`config.mk`:
```
export PLATFORM = ihp-sg13g2
export DESIGN_NAME = pattern_det_prog
export DESIGN_NICKNAME = d
export VERILOG_FILES = /design/src/rtl/pattern_det_pkg.sv /design/src/rtl/pattern_det_hist.sv /design/src/rtl/pattern_det_prog.sv
export SDC_FILE = /design/constraint.sdc
export NUM_CORES = 1
export LEC_CHECK = 0
export ABC_AREA = 1
export CAP_MARGIN = 20
export CORE_UTILIZATION = 55
export DETAILED_ROUTE_END_ITERATION = 8
export DONT_BUFFER_PORTS = 1
export PLACE_DENSITY = 0.81
export SLEW_MARGIN = 40
export SYNTH_ARGS = -nofsm -noshare
export SYNTH_HDL_FRONTEND = slang
export SYNTH_SLANG_ARGS = --single-unit
```
`constraint.sdc`:
```
create_clock -name clk -period 1.6 [get_ports clk]
set_input_delay 0.32 -clock clk [delete_from_list [all_inputs] [get_ports clk]]
set_output_delay 0.32 -clock clk [all_outputs]
set_load 0.1 [all_outputs]
```
`src/rtl/pattern_det_pkg.sv`:
```
// Shared types and constants for the programmable pattern detector.
// Latency: n/a (declarations only).
// Backpressure: n/a.
package pattern_det_pkg;

  // Control FSM encoding
  typedef enum logic [1:0] {
    S_UNCFG = 2'b00,
    S_RUN   = 2'b01,
    S_ERR   = 2'b10
  } state_t;

  // Symbol names for the single-bit Bike/Car stream
  localparam logic B = 1'b0;
  localparam logic C = 1'b1;

endpackage

```
`src/rtl/pattern_det_hist.sv`:
```
// Symbol history shift register with per-position equality against an aligned pattern.
// Latency: eq is combinational on d_in and the stored history; history updates one edge after shift_en.
// Backpressure: none; one symbol per clock when shift_en is high.
//
// Ports:
//   clk, rst_n  : clock, async active-low reset
//   shift_en    : shift d_in into the history
//   flush       : clear the history (takes priority over shift_en)
//   d_in        : incoming symbol
//   pat         : pattern aligned so that pat[i] is expected i symbols before d_in
//   eq          : eq[i] = 1 when the symbol i positions back matches pat[i]
module pattern_det_hist #(
  parameter int SYM_W   = 1,
  parameter int MAX_LEN = 8
) (
  input  logic                            clk,
  input  logic                            rst_n,
  input  logic                            shift_en,
  input  logic                            flush,
  input  logic [SYM_W-1:0]                d_in,
  input  logic [MAX_LEN-1:0][SYM_W-1:0]   pat,
  output logic [MAX_LEN-1:0]              eq
);

  // Only MAX_LEN-1 older symbols are stored: together with the incoming
  // d_in they make up the full MAX_LEN-symbol window used by the compare.
  logic [MAX_LEN-2:0][SYM_W-1:0] hist_q;

  always_ff @(posedge clk or negedge rst_n) begin
    if (!rst_n) begin
      hist_q <= '0;
    end else if (flush) begin
      hist_q <= '0;
    end else if (shift_en) begin
      hist_q[0] <= d_in;
      for (int i = 1; i < MAX_LEN - 1; i++) begin
        hist_q[i] <= hist_q[i-1];
      end
    end
  end

  // Position 0 is the symbol arriving this cycle; position i>0 is hist_q[i-1].
  always_comb begin
    eq    = '0;
    eq[0] = (d_in == pat[0]);
    for (int i = 1; i < MAX_LEN; i++) begin
      eq[i] = (hist_q[i-1] == pat[i]);
    end
  end

endmodule

```
`src/rtl/pattern_det_prog.sv`:
```
// Runtime-programmable serial pattern detector with overlap select and saturating match counter.
// Latency: pattern_detected pulses the cycle after the edge sampling the completing symbol.
// Backpressure: none; accepts one symbol per clock whenever valid_in is high.
//
// Ports:
//   clk, rst_n        : clock, async active-low reset
//   cfg_load          : pulse capturing cfg_pattern / cfg_len / cfg_overlap
//   cfg_pattern       : pattern, symbol 0 (first received) in the low SYM_W bits
//   cfg_len           : pattern length, legal 1..MAX_LEN
//   cfg_overlap       : 1 = overlapping matches, 0 = restart after a match
//   valid_in, d_in    : qualified input symbol stream
//   count_clr         : synchronous clear of match_count
//   armed, cfg_err    : legal config running / last load was illegal
//   pattern_detected  : one-cycle pulse per match
//   match_count       : saturating match counter
module pattern_det_prog #(
  parameter int SYM_W   = 1,
  parameter int MAX_LEN = 8,
  parameter int LEN_W   = $clog2(MAX_LEN + 1),
  parameter int CNT_W   = 16
) (
  input  logic                     clk,
  input  logic                     rst_n,
  input  logic                     cfg_load,
  input  logic [MAX_LEN*SYM_W-1:0] cfg_pattern,
  input  logic [LEN_W-1:0]         cfg_len,
  input  logic                     cfg_overlap,
  input  logic                     valid_in,
  input  logic [SYM_W-1:0]         d_in,
  input  logic                     count_clr,
  output logic                     armed,
  output logic                     cfg_err,
  output logic                     pattern_detected,
  output logic [CNT_W-1:0]         match_count
);

  import pattern_det_pkg::*;

  localparam logic [LEN_W-1:0] MAX_LEN_L = LEN_W'(MAX_LEN);

  state_t                        state_q, state_d;
  logic                          armed_d, cfg_err_d;
  logic [LEN_W-1:0]              len_q;
  logic                          overlap_q;
  logic [MAX_LEN-1:0][SYM_W-1:0] pat_al_q, pat_al_d;
  logic [MAX_LEN-1:0][SYM_W-1:0] cfg_pat_arr;
  logic [LEN_W-1:0]              fill_q, fill_inc;
  logic [MAX_LEN-1:0]            eq, len_mask;
  logic                          cfg_ok, accept, match;

  assign cfg_pat_arr = cfg_pattern;
  assign cfg_ok      = (cfg_len != '0) && (cfg_len <= MAX_LEN_L);

  // FSM: every cfg_load decides the state purely from the length's legality.
  always_comb begin
    state_d   = state_q;
    armed_d   = 1'b0;
    cfg_err_d = 1'b0;
    if (cfg_load) begin
      state_d = cfg_ok ? S_RUN : S_ERR;
    end
    armed_d   = (state_d == S_RUN);
    cfg_err_d = (state_d == S_ERR);
  end

  // Store the pattern pre-reversed for its length, so that pat_al[i] is the
  // symbol expected i positions before the newest one. This moves the
  // length-dependent indexing off the per-symbol path.
  always_comb begin
    pat_al_d = '0;
    for (int i = 0; i < MAX_LEN; i++) begin
      for (int j = 0; j < MAX_LEN; j++) begin
        if ((i + j + 1) == int'(cfg_len)) begin
          pat_al_d[i] = cfg_pat_arr[j];
        end
      end
    end
  end

  pattern_det_hist #(
    .SYM_W   (SYM_W),
    .MAX_LEN (MAX_LEN)
  ) u_hist (
    .clk      (clk),
    .rst_n    (rst_n),
    .shift_en (accept),
    .flush    (cfg_load),
    .d_in     (d_in),
    .pat      (pat_al_q),
    .eq       (eq)
  );

  // A load in the same cycle wins: its symbol is dropped.
  assign accept   = valid_in && (state_q == S_RUN) && !cfg_load;
  assign fill_inc = (fill_q == len_q) ? len_q : fill_q + LEN_W'(1);

  always_comb begin
    len_mask = '0;
    for (int i = 0; i < MAX_LEN; i++) begin
      len_mask[i] = (i < int'(len_q));
    end
  end

  // Positions beyond len_q are forced true so older history is ignored.
  assign match = accept && (fill_inc == len_q) && (&(eq | ~len_mask));

  always_ff @(posedge clk or negedge rst_n) begin
    if (!rst_n) begin
      state_q          <= S_UNCFG;
      armed            <= 1'b0;
      cfg_err          <= 1'b0;
      len_q            <= '0;
      overlap_q        <= 1'b0;
      pat_al_q         <= '0;
      fill_q           <= '0;
      pattern_detected <= 1'b0;
      match_count      <= '0;
    end else begin
      state_q          <= state_d;
      armed            <= armed_d;
      cfg_err          <= cfg_err_d;
      pattern_detected <= match;

      if (cfg_load) begin
        len_q     <= cfg_len;
        overlap_q <= cfg_overlap;
        pat_al_q  <= pat_al_d;
      end

      if (cfg_load) begin
        fill_q <= '0;
      end else if (accept) begin
        fill_q <= (match && !overlap_q) ? '0 : fill_inc;
      end

      // Clear wins over an increment from a coincident match.
      if (count_clr) begin
        match_count <= '0;
      end else if (match && !(&match_count)) begin
        match_count <= match_count + CNT_W'(1);
      end
    end
  end

endmodule

```
Yosys cells after proc, flatten, opt, wreduce, memory -nomap -nowiden --
Index checks and enable logic that the tools add are counted.
Cells by class: add/sub/neg operators 2, $lt $le $gt $ge 9, eq/ne operators 28, reduce and logical (&&, ||, !) cells 15, multiplexer cells 74, bitwise operators 2
Operators by type and width (number):
- 2-to-1 mux 1 bit | 64
- == test 4 bit, first input constant | 8
- 2-to-1 mux 16 bit | 2
- adder 16 x 1 -> 16 bit, second input constant | 1
- == test 3 x 4 -> 1 bit, first input constant | 4
- less-than comparator 3 x 4 -> 1 bit, first input constant | 4
- 2-to-1 mux 4 bit | 4
- AND reduction 16 bit | 1
- 2-to-1 mux 7 bit | 2
- == test 1 bit | 8
- == test 2 x 4 -> 1 bit, first input constant | 2
- == test 4 bit | 2
- less-than comparator 1 x 4 -> 1 bit, first input constant | 2
- less-than comparator 2 x 4 -> 1 bit, first input constant | 2
- NOT 8 bit | 1
- bitwise OR 8 bit | 1
- AND reduction 8 bit | 1
- logical AND 1 bit | 7
- adder 4 x 1 -> 4 bit, second input constant | 1
- == test 1 x 4 -> 1 bit, first input constant | 1
- == test 2 x 1 -> 1 bit, second input constant | 2
- less-or-equal comparator 4 bit, second input constant | 1
- 2-to-1 mux 2 bit | 2
- nonzero test 2 bit | 2
- 3 further kinds | 5
Storage, ports and cells: output and inout bits 19, word-level logic and storage cells 153, register bits 45

Longest topological paths before layout --
Gate-level depths: netlist of run 1.
word-level depth 9, depth in mapped cells 12

Cells and area by module --
From an unflattened synthesis of run 1, not the netlist that was laid out.
Unflattened totals: cell total of the unflattened synthesis 364, area, all modules 5003.3 um2
Modules (own cells, without submodules):
- pattern_det_prog | cells each 326, times used 1, area each 4362.8 um2, seq. area each 1861.6 um2
- pattern_det_hist | cells each 38, times used 1, area each 640.5 um2, seq. area each 342.9 um2

Least setup slack after synthesis of run 1 --
Ideal clock, no wire load.
path type reg2reg, from register match_count[2], to register match_count[10], buffers on the path 1, data arrival time 1.856 ns, slack -0.377 ns, cell stages (with the launch flop) 12, path through dfrbpq_1 -> inv_1 -> nor3_2 -> nand4_1 -> nor3_2 -> nand4_1 -> nor3_2 -> nand3_1 -> nand2_2 -> buf_2 -> nand3_1 -> nand2_1
Between the ends: longest elaborated chain between the ends 4, elaborated cells on any way between the ends 7
Ends and longest elaborated chain:
- start: declaration | line pattern_det_prog.sv:34 | output logic [CNT_W-1:0] match_count
- start signal: assignment | line pattern_det_prog.sv:140 | match_count <= match_count + CNT_W'(1);
- branches (longest 4 deep; another with adder 16 x 1 -> 16 bit)
Several ways; the timed one is not identified. The select of a mux whose other input is x is not followed. A chain may end at the register's enable or synchronous reset.

Worst setup path after layout of run 1 --
from register match_count[1], to register match_count[12]
Same word-level chain as after synthesis.

==> results of run 1 <==
==> final cells by class <==
cell class	count	share of cell area (%)
Inverter	46	4.67
Multi-Input combinational cell	259	44.8
Clock inverter	3	0.300
Sequential cell	45	40.8
Clock buffer	13	2.94
Timing Repair Buffer	43	6.51
==> cells in the final DEF, fill, tap and decap left out, drive strengths merged <==
master,Yosys,routed
a21oi,8,8
a221oi,4,4
a22oi,25,25
and3,1,1
buf,7,56
dfrbpq,45,45
inv,46,49
mux2,7,7
nand2,71,71
nand2b,2,2
nand3,27,27
nand4,11,11
nor2,41,41
nor3,19,19
nor4,1,1
o21ai,28,28
xnor2,12,12
xor2,2,2
==> through the flow <==
| stage | util (%) | setup WS, ns | power (W) |
|---|---|---|---|
| floorplan | - | -0.193 | 0.00199 |
| detailed placement | 60.4 | 0.00667 | 0.00207 |
| global route | 63.7 | -0.0874 | 0.00267 |
| CTS | 62.4 | 0.0244 | 0.00255 |
| finish | 63.7 | 0.0183 | 0.00256 |
| global placement | 60.4 | 0.0263 | 0.00205 |
==> cell families after synthesis <==
kind of cell    count (synthesis)  synth area share [%]
mux                             7                  2.58
buf+inv                        53                  6.30
compound gates                 65                  13.3
flops                          45                  44.8
simple gates                  173                  28.9
xor+xnor                       14                  4.13
==> critical path, delay by kind of cell, from the launching register on <==
| kind | cells | cell delay [ns] |
|---|---|---|
| DFF | 1 | 0.20 |
| buffers and inverters | 1 | 0.10 |
| and+or+nand+nor | 11 | 1.18 |
==> layer usage <==
metal   global-route usage (%)  vias to the layer above  share of wire [%]
Metal4                   0.360                        4                4.6
Metal1                       -                     1347                  -
Metal2                    19.1                     1215                 51
Metal3                    12.0                       97                 44
Metal5                       0                        -               0.12
==> sequential cells by signal, summed over array words and instances (netlist names) <==
register,flops
pattern_detected,1
armed,1
u_hist.hist_q,7
fill_q,4
cfg_err,1
match_count,16
overlap_q,1
pat_al_q,8
len_q,4
state_q,2
==> report_power, final <==
part | switching [W] | internal (W) | total, W
registers | 0.0000766 | 0.00164 | 0.00171
clock network | 0.000253 | 0.000241 | 0.000493
logic | 0.000206 | 0.000150 | 0.000356
==> how the worst max path moves through the flow <==
stage	startpoint	end	slack, ns
floorplan	match_count[1]$_DFFE_PN0P_	match_count[10]$_DFFE_PN0P_	-0.19
global placement	cfg_load	match_count[12]$_DFFE_PN0P_	0.03
detailed placement	cfg_load	match_count[2]$_DFFE_PN0P_	0.007
CTS	match_count[1]$_DFFE_PN0P_	match_count[2]$_DFFE_PN0P_	0.02
global route	match_count[1]$_DFFE_PN0P_	match_count[10]$_DFFE_PN0P_	-0.09
finish	match_count[1]$_DFFE_PN0P_	match_count[12]$_DFFE_PN0P_	0.02
==> what timing repair did <==
action                     4_1_cts  5_1_grt
setup endpoints to repair        0       16
setup buffers                    0        6
gates resized for setup          0       14
==> synthesized netlist by cell type (all sizes together) <==
cell type   n
and3        1
nand2b      2
nand3      27
nor4        1
nor2       41
xor2        2
nor3       19
a21oi       8
nand2      71
o21ai      28
dfrbpq     45
buf         7
a22oi      25
a221oi      4
nand4      11
xnor2      12
inv        46
mux2        7
==> impl_metrics.xml, run 1 <==
<?xml version="1.0" encoding="UTF-8"?>
<metrics>
  <group name="yosys">
    <metric name="syn_inst" unit="">357</metric>
    <metric name="synth_top_area_share" unit="%">44.8</metric>
    <metric name="synth.yosys.warnings" unit="">1</metric>
    <metric name="synth_nets" unit="">376</metric>
    <metric name="synth_largest_area_cell" unit="">sg13g2_dfrbpq_1</metric>
    <metric name="post_synth_instance_area" unit="um2">4930</metric>
    <metric name="ys_ff_latch" unit="">45</metric>
    <metric name="top_area_cells_in_the_synthesized_netlist" unit="">sg13g2_dfrbpq_1, sg13g2_nand2_1, sg13g2_nor2_1, sg13g2_a22oi_1, sg13g2_o21ai_1</metric>
    <metric name="synthDistinctLibCells" unit="">22</metric>
    <metric name="post_synth.cell_area_avg" unit="um2">13.8</metric>
    <metric name="synth_seq_area_share" unit="%">44.8</metric>
  </group>
  <group name="clocking">
    <metric name="clock_tree_from_tritoncts" unit="">done</metric>
    <metric name="cts_num_sinks" unit="">45</metric>
    <metric name="hold_buffers" unit="">0</metric>
    <metric name="cts.root.buffer_cell" unit="">sg13g2_buf_4</metric>
    <metric name="clkTransAtPathRegs" unit="ns">0.04</metric>
    <metric name="clk_latency" unit="ns">0.22</metric>
    <metric name="cts-buffers-inserted" unit="">9</metric>
    <metric name="htree_levels" unit="">3</metric>
    <metric name="max_clock_buf_depth" unit="">2</metric>
  </group>
  <group name="die">
    <metric name="die_outline_area" unit="um2">16800</metric>
    <metric name="num_rows" unit="">24</metric>
    <metric name="die_w" unit="um">130</metric>
    <metric name="start_util" unit="%">57.7</metric>
    <metric name="io-pin-count" unit="">38</metric>
    <metric name="die_height" unit="um">130</metric>
    <metric name="nWellTaps" unit="">0</metric>
    <metric name="core_region_area" unit="um2">8530</metric>
  </group>
  <group name="placement">
    <metric name="detailed_place.area" unit="um2">5150</metric>
    <metric name="place.gp.congestion" unit="">0.520</metric>
    <metric name="port_buffers" unit="">0</metric>
    <metric name="hpwlAfterDp" unit="um">7120</metric>
    <metric name="dp.cells" unit="">387</metric>
  </group>
  <group name="final_layout">
    <metric name="post_route_cells_drive_above_1_share" unit="%">8.31</metric>
    <metric name="layout.cell_area.non_filler" unit="um2">5440</metric>
    <metric name="seq_area" unit="um2">2220</metric>
    <metric name="multiInputGateArea" unit="um2">2440</metric>
    <metric name="syn2layout_area_growth" unit="%">10.3</metric>
    <metric name="number_of_antenna_diodes" unit="">0</metric>
    <metric name="finish.net_count" unit="">423</metric>
    <metric name="layout.cells.non_filler" unit="">409</metric>
    <metric name="filler_cell_count" unit="">448</metric>
  </group>
  <group name="detailed_routing">
    <metric name="dr.first_iter.drc_count" unit="">196</metric>
    <metric name="metal3RoutedLength" unit="um">4250</metric>
    <metric name="detail-route-antenna-nets" unit="">0</metric>
    <metric name="detail_route.drc_violations" unit="">0</metric>
    <metric name="routed_wire_length_per_instance" unit="um">23.5</metric>
    <metric name="routedLengthmetal2" unit="um">4900</metric>
    <metric name="via_count" unit="">2663</metric>
    <metric name="totalWireLength" unit="um">9600</metric>
    <metric name="dr.pass1.iters" unit="">4</metric>
    <metric name="via_per_inst" unit="">6.51</metric>
    <metric name="route.metal4.wl" unit="um">442</metric>
  </group>
  <group name="run">
    <metric name="max_cap_violations" unit="">0</metric>
  </group>
  <group name="min_path">
    <metric name="hold_path_depth" unit="">1</metric>
    <metric name="hold_path_startpoint" unit="">count_clr</metric>
    <metric name="holdPathEnd" unit="">match_count[15]$_DFFE_PN0P_</metric>
    <metric name="worst_hold_path_type" unit="">input port to flip-flop</metric>
  </group>
  <group name="setup_path">
    <metric name="setup.worst_path.end_class" unit="">flip-flop</metric>
    <metric name="crit_path_cell_trace" unit="">nand2_2, nor3_2, nand4_1, nor3_2, nand4_1, nor3_2, nand3_1, nand2_2, nand2_2, buf_4, nand2_1, nand2_1</metric>
    <metric name="sort_of_element_at_the_start_of_the_critical_path" unit="">flip-flop</metric>
    <metric name="timing.critical_path.slowest_cell_delay" unit="ns">0.20</metric>
    <metric name="r2r_depth" unit="">12</metric>
    <metric name="critPathKind" unit="">flip-flop to flip-flop</metric>
    <metric name="required" unit="ns">1.70</metric>
    <metric name="critical_path_peak_fanout" unit="">6</metric>
    <metric name="rr_endpoint" unit="">match_count[12]$_DFFE_PN0P_</metric>
    <metric name="worst_ep_arrival" unit="ns">1.68</metric>
    <metric name="crit_path_top_delay_cell" unit="">sg13g2_dfrbpq_2</metric>
    <metric name="r2r_start" unit="">match_count[1]$_DFFE_PN0P_</metric>
    <metric name="timing.reg2reg.setup_slack" unit="ns">0.02</metric>
  </group>
  <group name="global_route">
    <metric name="globalRoute.totalOverflow" unit="">0</metric>
    <metric name="first_global_vias" unit="">2585</metric>
    <metric name="globalRouteTotalUtil" unit="%">7.63</metric>
    <metric name="grt_first_pass_wirelength" unit="um">15300</metric>
    <metric name="number_of_antenna_violations_at_the_first_check_in_global_routing" unit="">0</metric>
    <metric name="grt_max_degree" unit="">46</metric>
  </group>
  <group name="timing">
    <metric name="final_period_minus_worst_setup_slack" unit="ns">1.58</metric>
    <metric name="final_hold_viol_count" unit="">0</metric>
    <metric name="min_period_over_period" unit="%">98.9</metric>
    <metric name="worstMarginPinSlew" unit="ns">0.499</metric>
    <metric name="timing.clock.skew" unit="ns">0.00772</metric>
    <metric name="final-setup-viol-count" unit="">0</metric>
    <metric name="max_clock_freq" unit="MHz">632</metric>
    <metric name="slew_headroom" unit="%">80.1</metric>
    <metric name="whs" unit="ns">0.153</metric>
    <metric name="tns" unit="ns">0</metric>
    <metric name="fanout_violations" unit="">0</metric>
    <metric name="final-max-slew-violation-count" unit="">0</metric>
    <metric name="unrepaired_setup_endpoints_after_global_routing" unit="">true</metric>
  </group>
  <group name="run_status">
    <metric name="status" unit="">finished clean</metric>
  </group>
  <group name="power">
    <metric name="power.static_leakage" unit="nW">219</metric>
    <metric name="worst_vdd_drop" unit="V">0.00576</metric>
    <metric name="power_per_cell_area" unit="nW/um2">472</metric>
  </group>
</metrics>
(Power assumes the default switching activity.)
==> inputs of run 2 (changes only) <==
--- a/config.mk
+++ b/config.mk
@@ -5,13 +5,13 @@
 export SDC_FILE = /design/constraint.sdc
 export NUM_CORES = 1
 export LEC_CHECK = 0
-export ABC_AREA = 1
 export CAP_MARGIN = 20
 export CORE_UTILIZATION = 55
 export DETAILED_ROUTE_END_ITERATION = 8
 export DONT_BUFFER_PORTS = 1
-export PLACE_DENSITY = 0.81
+export PLACE_DENSITY = 0.8
 export SLEW_MARGIN = 40
 export SYNTH_ARGS = -nofsm -noshare
 export SYNTH_HDL_FRONTEND = slang
 export SYNTH_SLANG_ARGS = --single-unit
+export TNS_END_PERCENT = 30
==> impl_metrics.xml, run 2 <==
<?xml version="1.0" encoding="UTF-8"?>
<metrics>
  <group name="run_status">
    <metric name="status" unit="">finished clean</metric>
  </group>
  <group name="final_layout">
    <metric name="most-common-layout-cells" unit="">sg13g2_dfrbpq_1, sg13g2_buf_1, sg13g2_nor2_1</metric>
    <metric name="layout.cell_area.non_filler" unit="um2">5840</metric>
    <metric name="filler_cell_count" unit="">528</metric>
    <metric name="syn2layout_area_growth" unit="%">4.24</metric>
    <metric name="multiInputGateArea" unit="um2">3110</metric>
    <metric name="seq_area" unit="um2">2210</metric>
    <metric name="top_register" unit="">match_count</metric>
    <metric name="most_common_cell_after_layout_fill_and_taps_aside" unit="">sg13g2_dfrbpq_1</metric>
    <metric name="post_route_cells_drive_above_1_share" unit="%">6.80</metric>
    <metric name="layout_top_registers" unit="">match_count x16, pat_al_q x8, u_hist.hist_q x7</metric>
    <metric name="largest_register_ff_count" unit="">16</metric>
    <metric name="number_of_antenna_diodes" unit="">0</metric>
    <metric name="finish.net_count" unit="">411</metric>
  </group>
  <group name="setup_path">
    <metric name="setup.worst_path.end_class" unit="">flip-flop</metric>
    <metric name="timing.critical_path.slowest_cell_delay" unit="ns">0.21</metric>
    <metric name="critical_path.startpoint" unit="">fill_q[2]$_DFFE_PN0P_</metric>
    <metric name="critPathKind" unit="">flip-flop to flip-flop</metric>
    <metric name="sort_of_element_at_the_start_of_the_critical_path" unit="">flip-flop</metric>
    <metric name="timing.reg2reg.setup_slack" unit="ns">0.13</metric>
    <metric name="capture_point_of_the_worst_path" unit="">match_count[8]$_DFFE_PN0P_</metric>
    <metric name="critical_path_peak_fanout" unit="">7</metric>
    <metric name="crit_path_top_delay_cell" unit="">sg13g2_dfrbpq_1</metric>
    <metric name="rr_endpoint" unit="">match_count[8]$_DFFE_PN0P_</metric>
    <metric name="crit_path_cell_trace" unit="">xnor2_1, nand3_1, a22oi_1, nand3_1, buf_4, buf_4, nor3_1, mux2_1</metric>
    <metric name="required" unit="ns">1.71</metric>
    <metric name="worst_ep_arrival" unit="ns">1.59</metric>
    <metric name="r2r_start" unit="">fill_q[2]$_DFFE_PN0P_</metric>
    <metric name="r2r_depth" unit="">8</metric>
  </group>
  <group name="placement">
    <metric name="place.gp.congestion" unit="">0.489</metric>
    <metric name="port_buffers" unit="">0</metric>
    <metric name="hpwlAfterDp" unit="um">7320</metric>
    <metric name="post-place-ws" unit="ns">0.0486</metric>
    <metric name="detailed_place.area" unit="um2">5620</metric>
  </group>
  <group name="timing">
    <metric name="worstMarginPinSlew" unit="ns">0.499</metric>
    <metric name="slew_headroom" unit="%">80.1</metric>
    <metric name="timing.clock.skew" unit="ns">0.00502</metric>
    <metric name="min_period_over_period" unit="%">92.1</metric>
    <metric name="unrepaired_setup_endpoints_after_global_routing" unit="">false</metric>
    <metric name="worst_slack" unit="ns">0.126</metric>
    <metric name="final-setup-viol-count" unit="">0</metric>
    <metric name="final-max-slew-violation-count" unit="">0</metric>
    <metric name="final_period_minus_worst_setup_slack" unit="ns">1.47</metric>
    <metric name="fanout_violations" unit="">0</metric>
    <metric name="whs" unit="ns">0.142</metric>
    <metric name="final_hold_viol_count" unit="">0</metric>
    <metric name="tns" unit="ns">0</metric>
    <metric name="max_clock_freq" unit="MHz">679</metric>
  </group>
  <group name="yosys">
    <metric name="post_synth_instance_area" unit="um2">5600</metric>
    <metric name="ys_ff_latch" unit="">45</metric>
    <metric name="synth.yosys.warnings" unit="">1</metric>
    <metric name="syn_inst" unit="">368</metric>
    <metric name="top_area_cells_in_the_synthesized_netlist" unit="">sg13g2_dfrbpq_1, sg13g2_mux2_1, sg13g2_nor2b_1, sg13g2_nor2_1, sg13g2_nand2_1</metric>
    <metric name="ys_flop_type" unit="">sg13g2_dfrbpq_1</metric>
    <metric name="ys_top_cells_by_count" unit="">sg13g2_dfrbpq_1, sg13g2_nor2_1, sg13g2_nand2_1</metric>
    <metric name="synth_nets" unit="">387</metric>
    <metric name="yosys.cell_count.top_type" unit="">sg13g2_dfrbpq_1</metric>
    <metric name="post_synth.cell_area_avg" unit="um2">15.2</metric>
    <metric name="synth_largest_area_cell" unit="">sg13g2_dfrbpq_1</metric>
    <metric name="synth_top_area_share" unit="%">39.3</metric>
    <metric name="synthDistinctLibCells" unit="">33</metric>
    <metric name="synth_seq_area_share" unit="%">39.3</metric>
  </group>
  <group name="detailed_routing">
    <metric name="routed_wire_length_per_instance" unit="um">25.3</metric>
    <metric name="totalWireLength" unit="um">10000</metric>
    <metric name="dr.first_iter.drc_count" unit="">201</metric>
    <metric name="dr.pass1.iters" unit="">4</metric>
    <metric name="detail_route.drc_violations" unit="">0</metric>
    <metric name="detail-route-antenna-nets" unit="">0</metric>
    <metric name="via_count" unit="">2659</metric>
    <metric name="via_per_inst" unit="">6.70</metric>
  </group>
  <group name="power">
    <metric name="share_seq_of_total_power" unit="%">68.5</metric>
    <metric name="power_per_cell_area" unit="nW/um2">404</metric>
    <metric name="internal_power" unit="W">0.00193</metric>
    <metric name="power_switching" unit="W">0.000426</metric>
    <metric name="worst_vdd_drop" unit="V">0.00288</metric>
    <metric name="netSwitchingFraction" unit="%">18.0</metric>
    <metric name="logic_gate_share_of_total_power" unit="%">10.2</metric>
    <metric name="power.static_leakage" unit="nW">277</metric>
    <metric name="clkPwrFrac" unit="%">21.3</metric>
  </group>
  <group name="global_route">
    <metric name="globalRoute.totalOverflow" unit="">0</metric>
    <metric name="groute.layer.metal4.usage" unit="%">0.458</metric>
    <metric name="grt_most_used_layer" unit="">Metal2</metric>
    <metric name="globalRouteTotalUtil" unit="%">7.78</metric>
    <metric name="first_global_vias" unit="">2686</metric>
    <metric name="grt.metal3_usage" unit="%">11.4</metric>
    <metric name="number_of_antenna_violations_at_the_first_check_in_global_routing" unit="">0</metric>
    <metric name="grt_max_degree" unit="">46</metric>
    <metric name="metal2_usage" unit="%">20.4</metric>
    <metric name="grt_first_pass_wirelength" unit="um">16500</metric>
  </group>
  <group name="clocking">
    <metric name="clkTransAtPathRegs" unit="ns">0.05</metric>
    <metric name="cts_num_sinks" unit="">45</metric>
    <metric name="clk_latency" unit="ns">0.23</metric>
    <metric name="clock_tree_from_tritoncts" unit="">done</metric>
    <metric name="htree_levels" unit="">3</metric>
    <metric name="max_clock_buf_depth" unit="">2</metric>
    <metric name="cts-buffers-inserted" unit="">9</metric>
    <metric name="cts.root.buffer_cell" unit="">sg13g2_buf_4</metric>
  </group>
  <group name="die">
    <metric name="die_w" unit="um">136</metric>
    <metric name="nWellTaps" unit="">0</metric>
    <metric name="io-pin-count" unit="">38</metric>
    <metric name="die_height" unit="um">136</metric>
    <metric name="start_util" unit="%">56.8</metric>
    <metric name="core_region_area" unit="um2">9860</metric>
    <metric name="num_rows" unit="">26</metric>
    <metric name="die_outline_area" unit="um2">18500</metric>
  </group>
  <group name="min_path">
    <metric name="worst_hold_path_type" unit="">input port to flip-flop</metric>
    <metric name="hold_path_depth" unit="">1</metric>
  </group>
  <group name="run">
    <metric name="max_cap_violations" unit="">0</metric>
  </group>
</metrics>
run 2: cell types whose count changed in the layout (fill, tap and decap cells not counted), sizes merged, moves of 14 or more:
cell,previous run,this run
mux2,7,25
nand2,71,31
inv,49,13
a22oi,25,11
nand3,27,12
nor2b,0,27
run 2: area by class of cell:
cell class / instances / share of cell area (%)
multi-input cells: 290 / 53.2
flip-flops and latches: 45 / 37.9
repair buffers: 36 / 4.94
clock buffers: 13 / 2.73
inverters: 10 / 0.932
clock inverters: 3 / 0.280
run 2: per-stage QoR:
step	instances	utilization (%)	total power [W]
6_report	397	59.3	0.00236
5_1_grt	397	59.3	0.00245
4_1_cts	392	58.7	0.00236
3_5_place_dp	376	57.0	0.00186
3_3_place_gp	376	57.0	0.00185
2_1_floorplan	368	-	0.00185
run 2: routing by layer:
layer	vias up	wire length (um)
Metal3	83	4150
Metal2	1190	5280
Metal4	3	590
Metal1	1383	-
Metal5	-	26
run 2: worst min-delay path by stage:
stage	from	to	slack (ns)
after detailed placement	pat_al_q[7]$_DFFE_PN0P_	pat_al_q[7]$_DFFE_PN0P_	0.29
after CTS	count_clr	match_count[15]$_DFFE_PN0P_	0.13
after global routing	count_clr	match_count[15]$_DFFE_PN0P_	0.12
after floorplan	pat_al_q[7]$_DFFE_PN0P_	pat_al_q[7]$_DFFE_PN0P_	0.28
after global placement	pat_al_q[7]$_DFFE_PN0P_	pat_al_q[7]$_DFFE_PN0P_	0.29
final	count_clr	match_count[15]$_DFFE_PN0P_	0.14
run 2: kinds of logic after synthesis:
logic type      after synthesis  share of synthesized area, %
compound gates               72                          13.7
mux                          26                          8.77
xor+xnor                     16                          4.14
simple gates                176                          28.8
buf+inv                      33                          5.18
flops                        45                          39.3
run 2: repair_timing:
action / 4_1_cts / 5_1_grt
setup buffers: 0 / 5
hold buffers: 0 / 0
endpoints found under the setup margin: 0 / 14
resized for setup: 0 / 4
run 2: power by group through the flow:
stage	Sequential, W	Combinational [W]	Clock [W]
floorplan	0.00163	0.000220	0
global placement	0.00164	0.000216	0
detailed placement	0.00164	0.000225	0
CTS	0.00162	0.000227	0.000515
global route	0.00162	0.000266	0.000568
finish	0.00162	0.000240	0.000503
run 2: critical path, delay by kind of cell (launching register included):
kind                   cells  cell delay [ns]
XOR/XNOR                   1             0.17
AO/OA/AOI/OAI              1             0.12
flip-flops                 1             0.21
AND/OR/NAND/NOR            3             0.45
buffers and inverters      2             0.21
multiplexers               1             0.19
